==> config.mk <==
export PLATFORM = asap7
export DESIGN_NAME = pipe_skid_latch_flat
export DESIGN_NICKNAME = d
export VERILOG_FILES = /design/src/rtl/cpu_types_pkg.sv /design/src/rtl/pipe_skid_latch_if.sv /design/src/rtl/pipe_skid_latch.sv /design/src/flat_wrapper.sv
export SDC_FILE = /design/constraint.sdc
export NUM_CORES = 1
export LEC_CHECK = 0
export CAP_MARGIN = 10
export CORE_ASPECT_RATIO = 0.7
export CORE_MARGIN = 2
export CORE_UTILIZATION = 61
export CORNER = WC
export CTS_BUF_LIST = BUFx4_ASAP7_75t_R BUFx8_ASAP7_75t_R
export DETAILED_ROUTE_END_ITERATION = 12
export DONT_BUFFER_PORTS = 1
export PLACE_DENSITY = 0.79
export SYNTH_ARGS = -nofsm -noshare
export SYNTH_HDL_FRONTEND = slang
export SYNTH_SLANG_ARGS = --single-unit
==> constraint.sdc <==
# times in ps, capacitances in fF
create_clock -name CLK -period 764 [get_ports CLK]
set_input_delay 152.8 -clock CLK [delete_from_list [all_inputs] [get_ports CLK]]
set_output_delay 152.8 -clock CLK [all_outputs]
set_load 2 [all_outputs]
==> src/rtl/cpu_types_pkg.sv <==
// Shared types and default sizes for the pipeline skid latch.
package cpu_types_pkg;

    localparam int unsigned SKID_WIDTH_DEF = 32;
    localparam int unsigned SKID_CNT_W_DEF = 16;

    // Entry count doubles as the encoding, so occupancy is the state itself.
    typedef enum logic [1:0] {
        ST_EMPTY = 2'd0,
        ST_ONE   = 2'd1,
        ST_FULL  = 2'd2
    } skid_state_t;

    function automatic logic [1:0] occ_of_state(skid_state_t s);
        return 2'(s);
    endfunction

endpackage

==> src/rtl/pipe_skid_latch_if.sv <==
// Handshake and status bundle for the pipeline skid latch.
interface pipe_skid_latch_if #(
    parameter int unsigned WIDTH = cpu_types_pkg::SKID_WIDTH_DEF,
    parameter int unsigned CNT_W = cpu_types_pkg::SKID_CNT_W_DEF
);
    logic             en;
    logic             flush;
    logic             in_valid;
    logic             in_ready;
    logic [WIDTH-1:0] in_data;
    logic             out_valid;
    logic             out_ready;
    logic [WIDTH-1:0] out_data;
    logic [1:0]       occupancy;
    logic [CNT_W-1:0] stall_cycles;

    modport sl (
        input  en, flush, in_valid, in_data, out_ready,
        output in_ready, out_valid, out_data, occupancy, stall_cycles
    );

    modport tb (
        output en, flush, in_valid, in_data, out_ready,
        input  in_ready, out_valid, out_data, occupancy, stall_cycles
    );
endinterface

==> src/rtl/pipe_skid_latch.sv <==
// Two-entry pipeline skid latch: main holds the head, skid absorbs one
// extra word while downstream stalls; saturating stall-cycle counter.
module pipe_skid_latch
    import cpu_types_pkg::*;
#(
    parameter int unsigned WIDTH = SKID_WIDTH_DEF,
    parameter int unsigned CNT_W = SKID_CNT_W_DEF
) (
    input  logic            CLK,
    input  logic            nRST,
    pipe_skid_latch_if.sl   bus
);

    skid_state_t      state, state_nxt;
    logic [WIDTH-1:0] main_q, main_nxt;
    logic [WIDTH-1:0] skid_q, skid_nxt;
    logic [CNT_W-1:0] stall_q, stall_nxt;
    logic             in_ready, out_valid;
    logic             accept, emit;

    // State, storage and counter registers with asynchronous clear.
    always_ff @(posedge CLK or negedge nRST) begin
        if (!nRST) begin
            state   <= ST_EMPTY;
            main_q  <= '0;
            skid_q  <= '0;
            stall_q <= '0;
        end else begin
            state   <= state_nxt;
            main_q  <= main_nxt;
            skid_q  <= skid_nxt;
            stall_q <= stall_nxt;
        end
    end

    // Handshake decode, next-state and data movement; flush overrides all.
    always_comb begin
        state_nxt = state;
        main_nxt  = main_q;
        skid_nxt  = skid_q;
        stall_nxt = stall_q;

        in_ready  = (state != ST_FULL) && bus.en && !bus.flush;
        out_valid = (state != ST_EMPTY) && bus.en;
        accept    = bus.in_valid && in_ready;
        emit      = out_valid && bus.out_ready;

        // Counter ignores flush: it only watches the visible output stall.
        if (out_valid && !bus.out_ready && (stall_q != '1))
            stall_nxt = stall_q + CNT_W'(1);

        if (bus.flush) begin
            state_nxt = ST_EMPTY;
            main_nxt  = '0;
            skid_nxt  = '0;
        end else begin
            unique case (state)
                ST_EMPTY: begin
                    if (accept) begin
                        state_nxt = ST_ONE;
                        main_nxt  = bus.in_data;
                    end
                end
                ST_ONE: begin
                    if (accept && !emit) begin
                        state_nxt = ST_FULL;
                        skid_nxt  = bus.in_data;
                    end else if (emit && !accept) begin
                        state_nxt = ST_EMPTY;
                    end else if (accept && emit) begin
                        main_nxt  = bus.in_data;
                    end
                end
                ST_FULL: begin
                    if (emit) begin
                        state_nxt = ST_ONE;
                        main_nxt  = skid_q;
                    end
                end
                default: state_nxt = ST_EMPTY;
            endcase
        end
    end

    assign bus.in_ready     = in_ready;
    assign bus.out_valid    = out_valid;
    assign bus.out_data     = main_q;
    assign bus.occupancy    = occ_of_state(state);
    assign bus.stall_cycles = stall_q;

endmodule

==> src/flat_wrapper.sv <==
// flat-port wrapper written by rule: the top's interface ports become plain ports
module pipe_skid_latch_flat import cpu_types_pkg::*;
#(
    parameter int unsigned WIDTH = SKID_WIDTH_DEF,
    parameter int unsigned CNT_W = SKID_CNT_W_DEF
)
  (CLK, nRST, bus_en, bus_flush, bus_in_valid, bus_in_data, bus_out_ready, bus_in_ready, bus_out_valid, bus_out_data, bus_occupancy, bus_stall_cycles);
  pipe_skid_latch_if #(.WIDTH(WIDTH), .CNT_W(CNT_W)) bus_i ();
  input  logic CLK;
  input  logic nRST;
  input wire logic [$bits(bus_i.en)-1:0] bus_en;
  input wire logic [$bits(bus_i.flush)-1:0] bus_flush;
  input wire logic [$bits(bus_i.in_valid)-1:0] bus_in_valid;
  input wire logic [$bits(bus_i.in_data)-1:0] bus_in_data;
  input wire logic [$bits(bus_i.out_ready)-1:0] bus_out_ready;
  output wire logic [$bits(bus_i.in_ready)-1:0] bus_in_ready;
  output wire logic [$bits(bus_i.out_valid)-1:0] bus_out_valid;
  output wire logic [$bits(bus_i.out_data)-1:0] bus_out_data;
  output wire logic [$bits(bus_i.occupancy)-1:0] bus_occupancy;
  output wire logic [$bits(bus_i.stall_cycles)-1:0] bus_stall_cycles;
  assign bus_i.en = bus_en;
  assign bus_i.flush = bus_flush;
  assign bus_i.in_valid = bus_in_valid;
  assign bus_i.in_data = bus_in_data;
  assign bus_i.out_ready = bus_out_ready;
  assign bus_in_ready = bus_i.in_ready;
  assign bus_out_valid = bus_i.out_valid;
  assign bus_out_data = bus_i.out_data;
  assign bus_occupancy = bus_i.occupancy;
  assign bus_stall_cycles = bus_i.stall_cycles;
  pipe_skid_latch #(.WIDTH(WIDTH), .CNT_W(CNT_W)) u_core (.CLK(CLK), .nRST(nRST), .bus(bus_i));
endmodule
## Yosys cells after proc, flatten, opt, wreduce, memory -nomap -nowiden

Cells that the tools add are included.

| word-level totals | value |
|---|---|
| register bits after elaboration | 82 |
| logic and storage cells | 53 |
| output and inout bits | 52 |
| input bits | 38 |

| operators by class | value |
|---|---|
| add/subtract/negate cells | 1 |
| reductions and logical operators | 22 |
| mux-type cells | 16 |
| eq/ne operators | 10 |

Operator list:

| operator | number |
|---|---|
| $mux 32 | 9 |
| $pmux 32 s3 | 1 |
| $add 16x1->16 const B | 1 |
| $ne 16x16->1 const B | 1 |
| $logic_and 1x1->1 | 10 |
| $mux 2 | 5 |
| $ne 3x2->1 const B | 3 |
| $ne 3x3->1 const B | 2 |
| $pmux 2 s3 | 1 |
| $reduce_and 6->1 | 1 |
| $reduce_bool 2->1 | 3 |
| $logic_not 1->1 | 4 |
| $ne 4x2->1 const B | 1 |
| $reduce_bool 4->1 | 1 |
| $reduce_and 3->1 | 1 |
| $eq 2x1->1 const B | 1 |
| $eq 2x2->1 const B | 1 |
| $logic_not 2->1 | 1 |
| $ne 2x2->1 const B | 1 |
| $reduce_and 2->1 | 1 |

## Depth between registers and ports, before layout

Gate-level depths: netlist (run 1).

| logic depth | value |
|---|---|
| word-level depth | 10 |
| mapped depth | 6 |

## Least setup slack after synthesis (run 1)

No wires, ideal clock.

| timing path | value |
|---|---|
| path type | in2out |
| from | in bus_flush |
| to | out bus_in_ready |
| cell stages on the path | 5 |
| setup slack | 271.7 ps |
| required time | 611.2 ps |
| data arrival time | 339.5 ps |
| buffers on the path | 2 |
| path through | BUFx2 -> INVx1 -> AND2x2 -> BUFx2 -> OA21x2 |

| between the ends | value |
|---|---|
| longest elaborated chain between the ends | 2 |

RTL lines:

| what | line | source |
|---|---|---|
| start, declared | flat_wrapper.sv:12 | `input wire logic [$bits(bus_i.flush)-1:0] bus_flush;` |
| $logic_not 1->1 | pipe_skid_latch.sv:43 | `in_ready = (state != ST_FULL) && bus.en && !bus.flush;` |
| $logic_and 1x1->1 | pipe_skid_latch.sv:43 |  |
| end, declared | flat_wrapper.sv:16 | `output wire logic [$bits(bus_i.in_ready)-1:0] bus_in_ready;` |

No other way between the ends.

## Final worst setup path (run 1)

| timing path | value |
|---|---|
| from | reg u_core.state[1] (netlist: u_core.bus.occupancy[1]) |
| to | out bus_out_valid |

| between the ends | value |
|---|---|
| longest elaborated chain between the ends | 2 |

RTL lines:

| what | line | source |
|---|---|---|
| start, declared | pipe_skid_latch.sv:14 | `skid_state_t state, state_nxt;` |
| start signal, assigned | pipe_skid_latch.sv:29 | `state <= state_nxt;` |
| $reduce_bool 2->1 | pipe_skid_latch.sv:44 | `out_valid = (state != ST_EMPTY) && bus.en;` |
| $logic_and 1x1->1 | pipe_skid_latch.sv:44 |  |
| end, declared | flat_wrapper.sv:17 | `output wire logic [$bits(bus_i.out_valid)-1:0] bus_out_valid;` |

No other way between the ends.

==> results of run 1 <==
-- worst max-delay path, stage by stage, from the launching register on --
cell and delay [ps]:
DFFASRHQNx1 112, BUFx2 84, NAND2x1 68, AND2x2 55
-- flip-flops by register name, indices dropped and copies added (netlist names) --
signal,count
u_core.bus.out_data,32
u_core.skid_q,32
u_core.bus.occupancy,2
u_core.bus.stall_cycles,16
-- power by group through the flow --
| stage | combinational [uW] | sequential (uW) | clock, uW |
|---|---|---|---|
| final | 49.8 | 89.4 | 56.9 |
| after global routing | 52.4 | 90.2 | 60.3 |
| after CTS | 50.0 | 89.3 | 57.3 |
| after detailed placement | 49.9 | 91.1 | 0 |
| after global placement | 49.2 | 91.0 | 0 |
| after floorplan | 49.2 | 89.4 | 0 |
-- kinds of logic after synthesis --
family,after synthesis
compound gates,176
xor+xnor,15
buf+inv,101
flops,82
other cells,1
simple gates,168
-- metal layers --
layer	global-route usage (%)	up-vias	routed length [um]
M1	-	1848	-
M2	18.3	2765	523
M3	15.9	442	706
M4	4.26	68	219
M5	2.56	0	79
M6	0	0	0
M7	0	-	0
-- final timing paths --
check                                         endpoint  cells after the start                   startpoint  slack (ps)
min                                  u_core.skid_q[16]                      0                         nRST          23
min reg2reg                u_core.bus.stall_cycles[15]                      1  u_core.bus.stall_cycles[15]         102
max                                      bus_out_valid                      3      u_core.bus.occupancy[1]         199
max in group asynchronous            u_core.skid_q[26]                      0                         nRST         695
max reg2reg                    u_core.bus.out_data[24]                      5      u_core.bus.occupancy[1]         228
min in group CLK               u_core.bus.occupancy[1]                      2                bus_out_ready          68
-- layout make-up --
cell class	count	area share, %
tie	82	4.70
clock inverter	3	0.248
multi-input combinational	359	46.1
tap	66	2.52
timing repair buffer	7	0.802
inverter	56	3.25
clock buffer	12	1.70
sequential	82	40.7
-- through the flow --
| step | instance area [um2] | std cells |
|---|---|---|
| floorplan | 75.6 | 624 |
| global placement | 74.9 | 652 |
| detailed placement | 74.9 | 652 |
| CTS | 76.3 | 667 |
| global route | 76.3 | 667 |
| finish | 76.3 | 667 |
-- cell usage in the layout, fill, tap and decap left out, drive strengths merged --
cell,n
XNOR2,15
NOR2,36
AND3,35
AO21,99
AND2,4
OA211,8
NAND3,1
TIEHI,82
NAND2,5
DFFASRHQN,82
AND4,5
OR3,37
OR4,7
OR5,4
AND5,1
BUF,19
OR2,33
INV,59
OAI21,64
OA21,5
==> reports/results.tsv, run 1 <==
stage	metric	value	unit
outcome	status	complete, no violations	
worst_setup_path	Crit Path Class	reg2out	
yosys	count leader, synth	AO21x1	
route	vias	5123	
timing	final clock skew	6.19	ps
floorplanning	row cnt	33	
yosys	syn avg cell area	0.133	um2
timing	Setup TNS	0	ps
yosys	Commonest cells post-synth	99 x AO21x1, 82 x DFFASRHQNx1, 64 x OAI21x1, 56 x INVx1, 42 x BUFx2	
route	WL/cell	2.29	um
clock_tree	CTS tree	done	
power_and_ir_drop	sw frac	36.7	%
yosys	Gate Count Post-Synth	543	
yosys	top cell type's share of synthesized area	43.1	%
clock_tree	Worst-Skew Late Latency	93	ps
route	vias per inst	7.68	
layout	Nets	635	
min_path	Hold Path Class	in2async	
layout	ant diodes	0	
clock_tree	buffer depth of the longest clock path	2	
yosys	Synth Warn #	1	
place	HPWL Detailed	1050	um
power_and_ir_drop	P_leak	0.740	uW
job	max_cap viols	0	
yosys	top post-synthesis cells by area	DFFASRHQNx1 43%, AO21x1 12%, OAI21x1 10%, OR3x1 4.5%, NOR2x1 4.4%	
global_route	first-pass GRT wire length	2380	um
clock_tree	CTS resizes	0	
yosys	xor and xnor fraction of the mapped netlist area	3.40	%
place	dpl ws	215	ps
yosys	sequential area share after synthesis	43.1	%
clock_tree	cts bufs inserted	9	
timing	Hold WS	22.7	ps
clock_tree	H-Tree Level Count	3	
clock_tree	clk root buf	BUFx4	
timing	RSZ-0062 raised after global routing	false	
yosys	Synth async-reset ratio	100	%
global_route	pin count of the biggest net entering global routing	99	
floorplanning	die height	13.1	um
clock_tree	postcts setup bufs	0	
place	GPL Wtd Cong	0.560	
power_and_ir_drop	total power	196	uW
global_route	vias in the first global route	4501	
worst_setup_path	critical path startpoint category	flop	
floorplanning	initial core utilization	62.7	%
yosys	Main synth FF type	DFFASRHQNx1	
route	Final ANT Viol Nets	0	
worst_setup_path	worst-path fanout max	20	
yosys	Synth area leader	DFFASRHQNx1	
yosys	synthesized-area fraction occupied by adder cells	0	%
power_and_ir_drop	maximum VDD drop	922	uV
power_and_ir_drop	Power Internal	123	uW
worst_setup_path	data required time of the worst path	611	ps
global_route	grt total ovfl	0	
floorplanning	Core Area	115	um2
route	routed wire length	1530	um
route	initial drt markers	198	
layout	Fillers	618	
layout	Util after Layout	66.4	%
timing	Max Slew Vio Count	0	
floorplanning	IO Count	90	
yosys	Compound-Gate Fraction of Synth Area	24.4	%
power_and_ir_drop	sequential share of power	45.6	%
timing	fmax	1.77	GHz
route	Pre-Repair DR Iteration Count	4	
place	port bufs	0	
power_and_ir_drop	Switch Pwr	71.9	uW
power_and_ir_drop	combinational share of power	25.4	%
clock_tree	Reg clk slew, reported paths	37	ps
yosys	synthesized-area fraction occupied by and/or/nand/nor cells	21.0	%
layout	Syn-to-layout area delta	5.95	%
timing	Final Hold Vio Count	0	
floorplanning	Die X	17.0	um
worst_setup_path	critical path arrival	412	ps
timing	setup violators final	0	
timing	crit path time final	565	ps
timing	PnR worst setup slack	199	ps
yosys	largest family of logic cells by synthesized area	compound AO/OA/AOI/OAI gates	
layout	multi-input logic area	35.2	um2
floorplanning	full die area	222	um2
yosys	synth unique cells	24	
layout	layout cell share with drive strength beyond 1	14.8	%
global_route	total track usage	8.34	%
layout	register area	31.1	um2
power_and_ir_drop	Clk pwr share	29.0	%
route	drt drc	0	
worst_setup_path	kind of end point of the critical path	primary output	
clock_tree	hold_buf cts	0	
timing	final worst-path cycle share	74.0	%
timing	worst slew pin tran	227	ps
timing	max_slew headroom	29.0	%
clock_tree	Sink Count	82	
yosys	Seq cells post-synth	82	
power_and_ir_drop	Power per Cell Area	2570	mW/mm2
yosys	synthesized cell area	72.1	um2
Power figures use the tool's default switching activity.
==> run 2, diff against run 1 <==
--- a/config.mk
+++ b/config.mk
@@ -8,12 +8,12 @@
 export CAP_MARGIN = 10
 export CORE_ASPECT_RATIO = 0.7
 export CORE_MARGIN = 2
-export CORE_UTILIZATION = 61
+export CORE_UTILIZATION = 59
 export CORNER = WC
 export CTS_BUF_LIST = BUFx4_ASAP7_75t_R BUFx8_ASAP7_75t_R
 export DETAILED_ROUTE_END_ITERATION = 12
 export DONT_BUFFER_PORTS = 1
-export PLACE_DENSITY = 0.79
+export PLACE_DENSITY = 0.8
 export SYNTH_ARGS = -nofsm -noshare
 export SYNTH_HDL_FRONTEND = slang
 export SYNTH_SLANG_ARGS = --single-unit
==> constraint.sdc (replaced) <==
# times in ps, capacitances in fF
create_clock -name CLK -period 480 [get_ports CLK]
set_input_delay 96 -clock CLK [delete_from_list [all_inputs] [get_ports CLK]]
set_output_delay 96 -clock CLK [all_outputs]
set_load 2 [all_outputs]
==> run 2 against run 1 <==
Net effect:
- worst setup slack got worse by 180 ps
- non-clock buffer count up 9
- via count shrank 0.64%
- count of clock-buffer cells in the layout down 1
- worst hold slack worse by 14 ps
- critical endpoint is now bus_in_ready
- largest cell class unchanged
==> reports/results.tsv, run 2 (synthesized netlist as in run 1, its figures left out) <==
stage	metric	value	unit
outcome	status	complete, no violations	
clock_tree	cts bufs inserted	9	
timing	RSZ-0062 raised after global routing	false	
floorplanning	IO Count	90	
timing	final clock skew	7.03	ps
place	HPWL Detailed	1040	um
global_route	first-pass GRT wire length	2460	um
layout	layout cell share with drive strength beyond 1	16.2	%
route	vias per inst	7.52	
floorplanning	row cnt	33	
worst_setup_path	data required time of the worst path	384	ps
power_and_ir_drop	Power Internal	196	uW
global_route	total track usage	8.12	%
power_and_ir_drop	Clk pwr share	28.0	%
power_and_ir_drop	combinational share of power	27.8	%
worst_setup_path	worst path buffer plus inverter count	2	
place	GPL Wtd Cong	0.551	
power_and_ir_drop	maximum VDD drop	1860	uV
power_and_ir_drop	Power per Cell Area	4110	mW/mm2
clock_tree	Worst-Skew Late Latency	94	ps
worst_setup_path	worst path cell trace	INVx3 > BUFx12f > OA21x2	
worst_setup_path	kind of end point of the critical path	primary output	
worst_setup_path	Crit path largest cell delay	124	ps
timing	Max Slew Vio Count	0	
route	initial drt markers	152	
clock_tree	buffer depth of the longest clock path	2	
worst_setup_path	worst-path fanout max	68	
timing	max_slew headroom	39.9	%
worst_setup_path	critical path arrival	364	ps
timing	final worst-path cycle share	95.8	%
route	drt drc	0	
layout	most common cell after layout, fill and taps aside	AO21x1	
timing	setup violators final	0	
floorplanning	Core Area	117	um2
floorplanning	initial core utilization	61.6	%
route	WL/cell	2.25	um
timing	PnR worst setup slack	19.9	ps
route	vias	5090	
place	port bufs	0	
worst_setup_path	Largest delay share family, worst path	flip-flops	
layout	Syn-to-layout area delta	7.55	%
power_and_ir_drop	Switch Pwr	122	uW
timing	worst slew pin tran	192	ps
worst_setup_path	Critical Path Slowest Stage Cell	DFFASRHQNx1	
clock_tree	CTS tree	done	
worst_setup_path	critical path startpoint category	flop	
global_route	grt total ovfl	0	
min_path	Hold Path Class	in2reg	
clock_tree	Sink Count	82	
layout	Fillers	618	
layout	most frequent cells in the layout	98 x AO21x1, 82 x DFFASRHQNx1, 82 x TIEHIx1	
floorplanning	full die area	228	um2
power_and_ir_drop	sw frac	38.3	%
layout	ant diodes	0	
route	Final ANT Viol Nets	0	
timing	Final Hold Vio Count	0	
layout	Util after Layout	66.3	%
global_route	vias in the first global route	4660	
floorplanning	Die X	17.2	um
clock_tree	clk root buf	BUFx4	
floorplanning	die height	13.2	um
global_route	pin count of the biggest net entering global routing	99	
timing	Setup TNS	0	ps
layout	Nets	644	
place	dpl ws	51.1	ps
power_and_ir_drop	P_leak	0.772	uW
route	Pre-Repair DR Iteration Count	4	
timing	fmax	2.17	GHz
timing	crit path time final	460	ps
job	max_cap viols	0	
clock_tree	H-Tree Level Count	3	
clock_tree	Reg clk slew, reported paths	40	ps
layout	register area	31.1	um2
layout	multi-input logic area	35.2	um2
power_and_ir_drop	sequential share of power	44.2	%
worst_setup_path	Crit Path Class	reg2out	
route	routed wire length	1520	um
run 2: layout make-up:
| class | instances | area share, % |
|---|---|---|
| Multi-Input combinational cell | 359 | 45.4 |
| Sequential cell | 82 | 40.1 |
| Tie cell | 82 | 4.63 |
| Inverter | 56 | 3.20 |
| Tap cell | 66 | 2.48 |
| Timing Repair Buffer | 16 | 2.28 |
| Clock buffer | 11 | 1.45 |
| Clock inverter | 5 | 0.470 |
run 2: worst reg2reg max path: cells and delay by family, from the launching register on:
| family | cells | stage delay, ps |
|---|---|---|
| buffers and inverters | 2 | 130 |
| DFF | 1 | 129 |
| and+or+nand+nor | 1 | 29 |
| AOI/OAI and AO/OA | 2 | 116 |
run 2: final timing paths:
kind | cells past startpoint | end | slack, ps | startpoint
worst min-delay path | 2 | u_core.bus.occupancy[1] | 9 | bus_out_ready
worst min register to register | 1 | u_core.bus.stall_cycles[15] | 101 | u_core.bus.stall_cycles[15]
min in group asynchronous | 1 | u_core.skid_q[23] | 15 | nRST
worst max register to register | 5 | u_core.bus.out_data[26] | 43 | u_core.bus.occupancy[1]
max in group asynchronous | 1 | u_core.skid_q[7] | 404 | nRST
worst max-delay path | 3 | bus_in_ready | 20 | u_core.bus.occupancy[0]
run 2: routing by layer:
| layer | wire, um | share of wire [%] | global-route usage, % |
|---|---|---|---|
| M2 | 517 | 34 | 18.0 |
| M3 | 693 | 46 | 14.9 |
| M7 | 0 | 0 | 0 |
| M6 | 0 | 0 | 0 |
| M5 | 80 | 5.3 | 2.72 |
| M4 | 229 | 15 | 4.42 |
run 2: what timing repair did:
item                                   4_1_cts  5_1_grt
setup buffers                                0        1
endpoints found under the hold margin       82        0
setup endpoints to repair                    1        1
hold buffers                                 1        0
pin swaps                                    0        0
run 2: power groups by stage:
stage | clock [uW] | sequential, uW | combinational, uW
final | 89.1 | 141 | 88.6
after global routing | 94.9 | 142 | 93.8
after global placement | 0 | 142 | 83.6
after floorplan | 0 | 142 | 77.9
after detailed placement | 0 | 143 | 84.9
after CTS | 89.8 | 140 | 88.7
run 2: metrics by stage:
step | hold WS (ps) | cell area [um2] | power (uW) | std cells
detailed placement | 70.7 | 75.6 | 228 | 659
finish | 8.99 | 77.5 | 318 | 677
global placement | 70.9 | 75.6 | 226 | 659
floorplan | 67.8 | 75.6 | 220 | 624
CTS | 8.89 | 77.3 | 319 | 676
global route | 1.99 | 77.5 | 330 | 677
==> run 3, diff against run 2 <==
--- a/config.mk
+++ b/config.mk
@@ -14,6 +14,7 @@
 export DETAILED_ROUTE_END_ITERATION = 12
 export DONT_BUFFER_PORTS = 1
 export PLACE_DENSITY = 0.8
+export SETUP_SLACK_MARGIN = 20.0
 export SYNTH_ARGS = -nofsm -noshare
 export SYNTH_HDL_FRONTEND = slang
 export SYNTH_SLANG_ARGS = --single-unit
==> run 3 against run 2 <==
Net effect:
- critical path depth unchanged
- final area increased by 0.23%
- register-to-register slack is essentially flat
- sequential power is essentially flat
- critical endpoint unchanged
- combinational power is essentially flat
==> reports/results.tsv, run 3 (synthesized netlist as in run 1, its figures left out) <==
stage	metric	value	unit
layout	Nets	645	
floorplanning	Core Area	117	um2
route	vias	5140	
route	WL/cell	2.25	um
worst_setup_path	depth of the most critical reg-to-reg path	6	
place	HPWL Detailed	1040	um
clock_tree	buffer depth of the longest clock path	2	
timing	worst slew pin tran	196	ps
timing	final clock skew	7.24	ps
floorplanning	row cnt	33	
route	Final ANT Viol Nets	0	
global_route	first-pass GRT wire length	2460	um
clock_tree	H-Tree Level Count	3	
place	port bufs	0	
worst_setup_path	end of the critical path	bus_in_ready	
route	vias per inst	7.58	
route	WL M3	695	um
worst_setup_path	worst path cell trace	INVx3 > BUFx12f > OA21x2	
clock_tree	Sink Count	82	
timing	RSZ-0062 raised after global routing	false	
layout	fin area	77.7	um2
power_and_ir_drop	P_leak	0.777	uW
timing	Max Slew Vio Count	0	
clock_tree	clk root buf	BUFx4	
job	max_cap viols	0	
worst_setup_path	reg-to-reg slack, setup	43	ps
worst_setup_path	data required time of the worst path	384	ps
global_route	vias in the first global route	4664	
route	M4 WL	233	um
worst_setup_path	Critical Path Slowest Stage Cell	DFFASRHQNx1	
timing	final worst-path cycle share	92.1	%
timing	setup violators final	0	
timing	crit path time final	442	ps
route	drt drc	0	
global_route	grt total ovfl	0	
place	dpl cell area	75.6	um2
timing	Final Hold Vio Count	0	
worst_setup_path	Crit path largest cell delay	111	ps
worst_setup_path	worst path buffer plus inverter count	2	
route	Pre-Repair DR Iteration Count	4	
floorplanning	die height	13.2	um
worst_setup_path	critical path startpoint category	flop	
place	Placed Instances	659	
timing	Setup TNS	0	ps
clock_tree	cts bufs inserted	9	
clock_tree	CTS tree	done	
global_route	pin count of the biggest net entering global routing	99	
worst_setup_path	worst-path fanout max	68	
clock_tree	Worst-Skew Late Latency	94	ps
layout	layout cell share with drive strength beyond 1	16.3	%
floorplanning	initial core utilization	61.6	%
floorplanning	IO Count	90	
worst_setup_path	R2R Path End	u_core.bus.out_data[26]	
worst_setup_path	Largest delay share family, worst path	flip-flops	
layout	ant diodes	0	
min_path	Hold Path Class	in2reg	
worst_setup_path	reg-to-reg startpoint	u_core.bus.occupancy[0]	
clock_tree	Reg clk slew, reported paths	40	ps
route	M2 Wirelength	518	um
worst_setup_path	Crit Path Class	reg2out	
floorplanning	Die X	17.2	um
layout	most frequent cells in the layout	98 x AO21x1, 82 x DFFASRHQNx1, 82 x TIEHIx1	
layout	fin cells	678	
worst_setup_path	kind of end point of the critical path	primary output	
worst_setup_path	critical path arrival	346	ps
layout	Syn-to-layout area delta	7.79	%
floorplanning	full die area	228	um2
global_route	total track usage	8.12	%
route	routed wire length	1530	um
timing	max_slew headroom	38.7	%
layout	Fillers	618	
worst_setup_path	Worst Setup SP	u_core.bus.occupancy[0]	
outcome	status	complete, no violations	
layout	most common cell after layout, fill and taps aside	AO21x1	
timing	fmax	2.26	GHz
route	initial drt markers	132	
worst_setup_path	CP Depth	3	
place	GPL Wtd Cong	0.551	
power_and_ir_drop	maximum VDD drop	1860	uV
power_and_ir_drop	Power per Cell Area	4100	mW/mm2
[run 3: cell types whose count changed in the layout (fill, tap and decap cells not counted)]
| cell | change |
|---|---|
| BUFx8 | +1 |
[run 3: power breakdown]
group | total [uW] | internal (uW) | switching (uW)
clock network | 89.3 | 35.4 | 53.9
logic | 88.7 | 36.0 | 52.0
registers | 140 | 124 | 16.1
[run 3: how the worst min path moves through the flow]
stage,from,end,slack [ps],depth (start not counted)
final,bus_out_ready,u_core.bus.occupancy[1],9,2
after global routing,bus_out_ready,u_core.bus.occupancy[1],2,2
after CTS,bus_out_ready,u_core.bus.occupancy[1],9,2
after detailed placement,nRST,u_core.bus.stall_cycles[8],71,0
after global placement,nRST,u_core.bus.stall_cycles[15],71,0
after floorplan,nRST,u_core.bus.occupancy[0],68,0
[run 3: cell type report]
type | instances | area, um2 | area share (%)
multi-input cells | 359 | 35.2 | 45.3
clock inverters | 5 | 0.365 | 0.469
well taps | 66 | 1.92 | 2.48
clock buffers | 11 | 1.12 | 1.45
repair buffers | 17 | 1.94 | 2.50
inverters | 56 | 2.48 | 3.19
flip-flops and latches | 82 | 31.1 | 40.0
tie cells | 82 | 3.59 | 4.62
[run 3: repair_timing]
action | CTS | global route
hold buffers | 1 | 0
endpoints found under the setup margin | 1 | 1
setup buffers | 1 | 1
hold endpoints to repair | 82 | 0
[run 3: layer usage]
metal	part of all wire, %	up-vias	GRT usage, %
M3	46	414	14.9
M5	5.2	0	2.72
M2	34	2800	18.0
M1	-	1869	-
M4	15	57	4.42
M7	0	-	0
M6	0	0	0
[run 3: per-stage QoR]
stage / util (%) / hold slack, ps / setup slack, ps / power, uW
floorplan: - / 67.8 / 60.0 / 220
global route: 66.4 / 1.99 / 20.3 / 330
finish: 66.4 / 8.59 / 37.8 / 318
detailed placement: 64.6 / 70.7 / 51.1 / 228
global placement: 64.6 / 70.9 / 59.1 / 226
CTS: 66.2 / 8.89 / 20.5 / 319
[run 3: worst reg2reg max path, stage delays in order (launching register included)]
cell and delay, ps:
DFFASRHQNx1 111, BUFx2 49, OA211x2 50, AO21x2 65, NAND2x1 33, BUFx3 84, OAI21x1 37
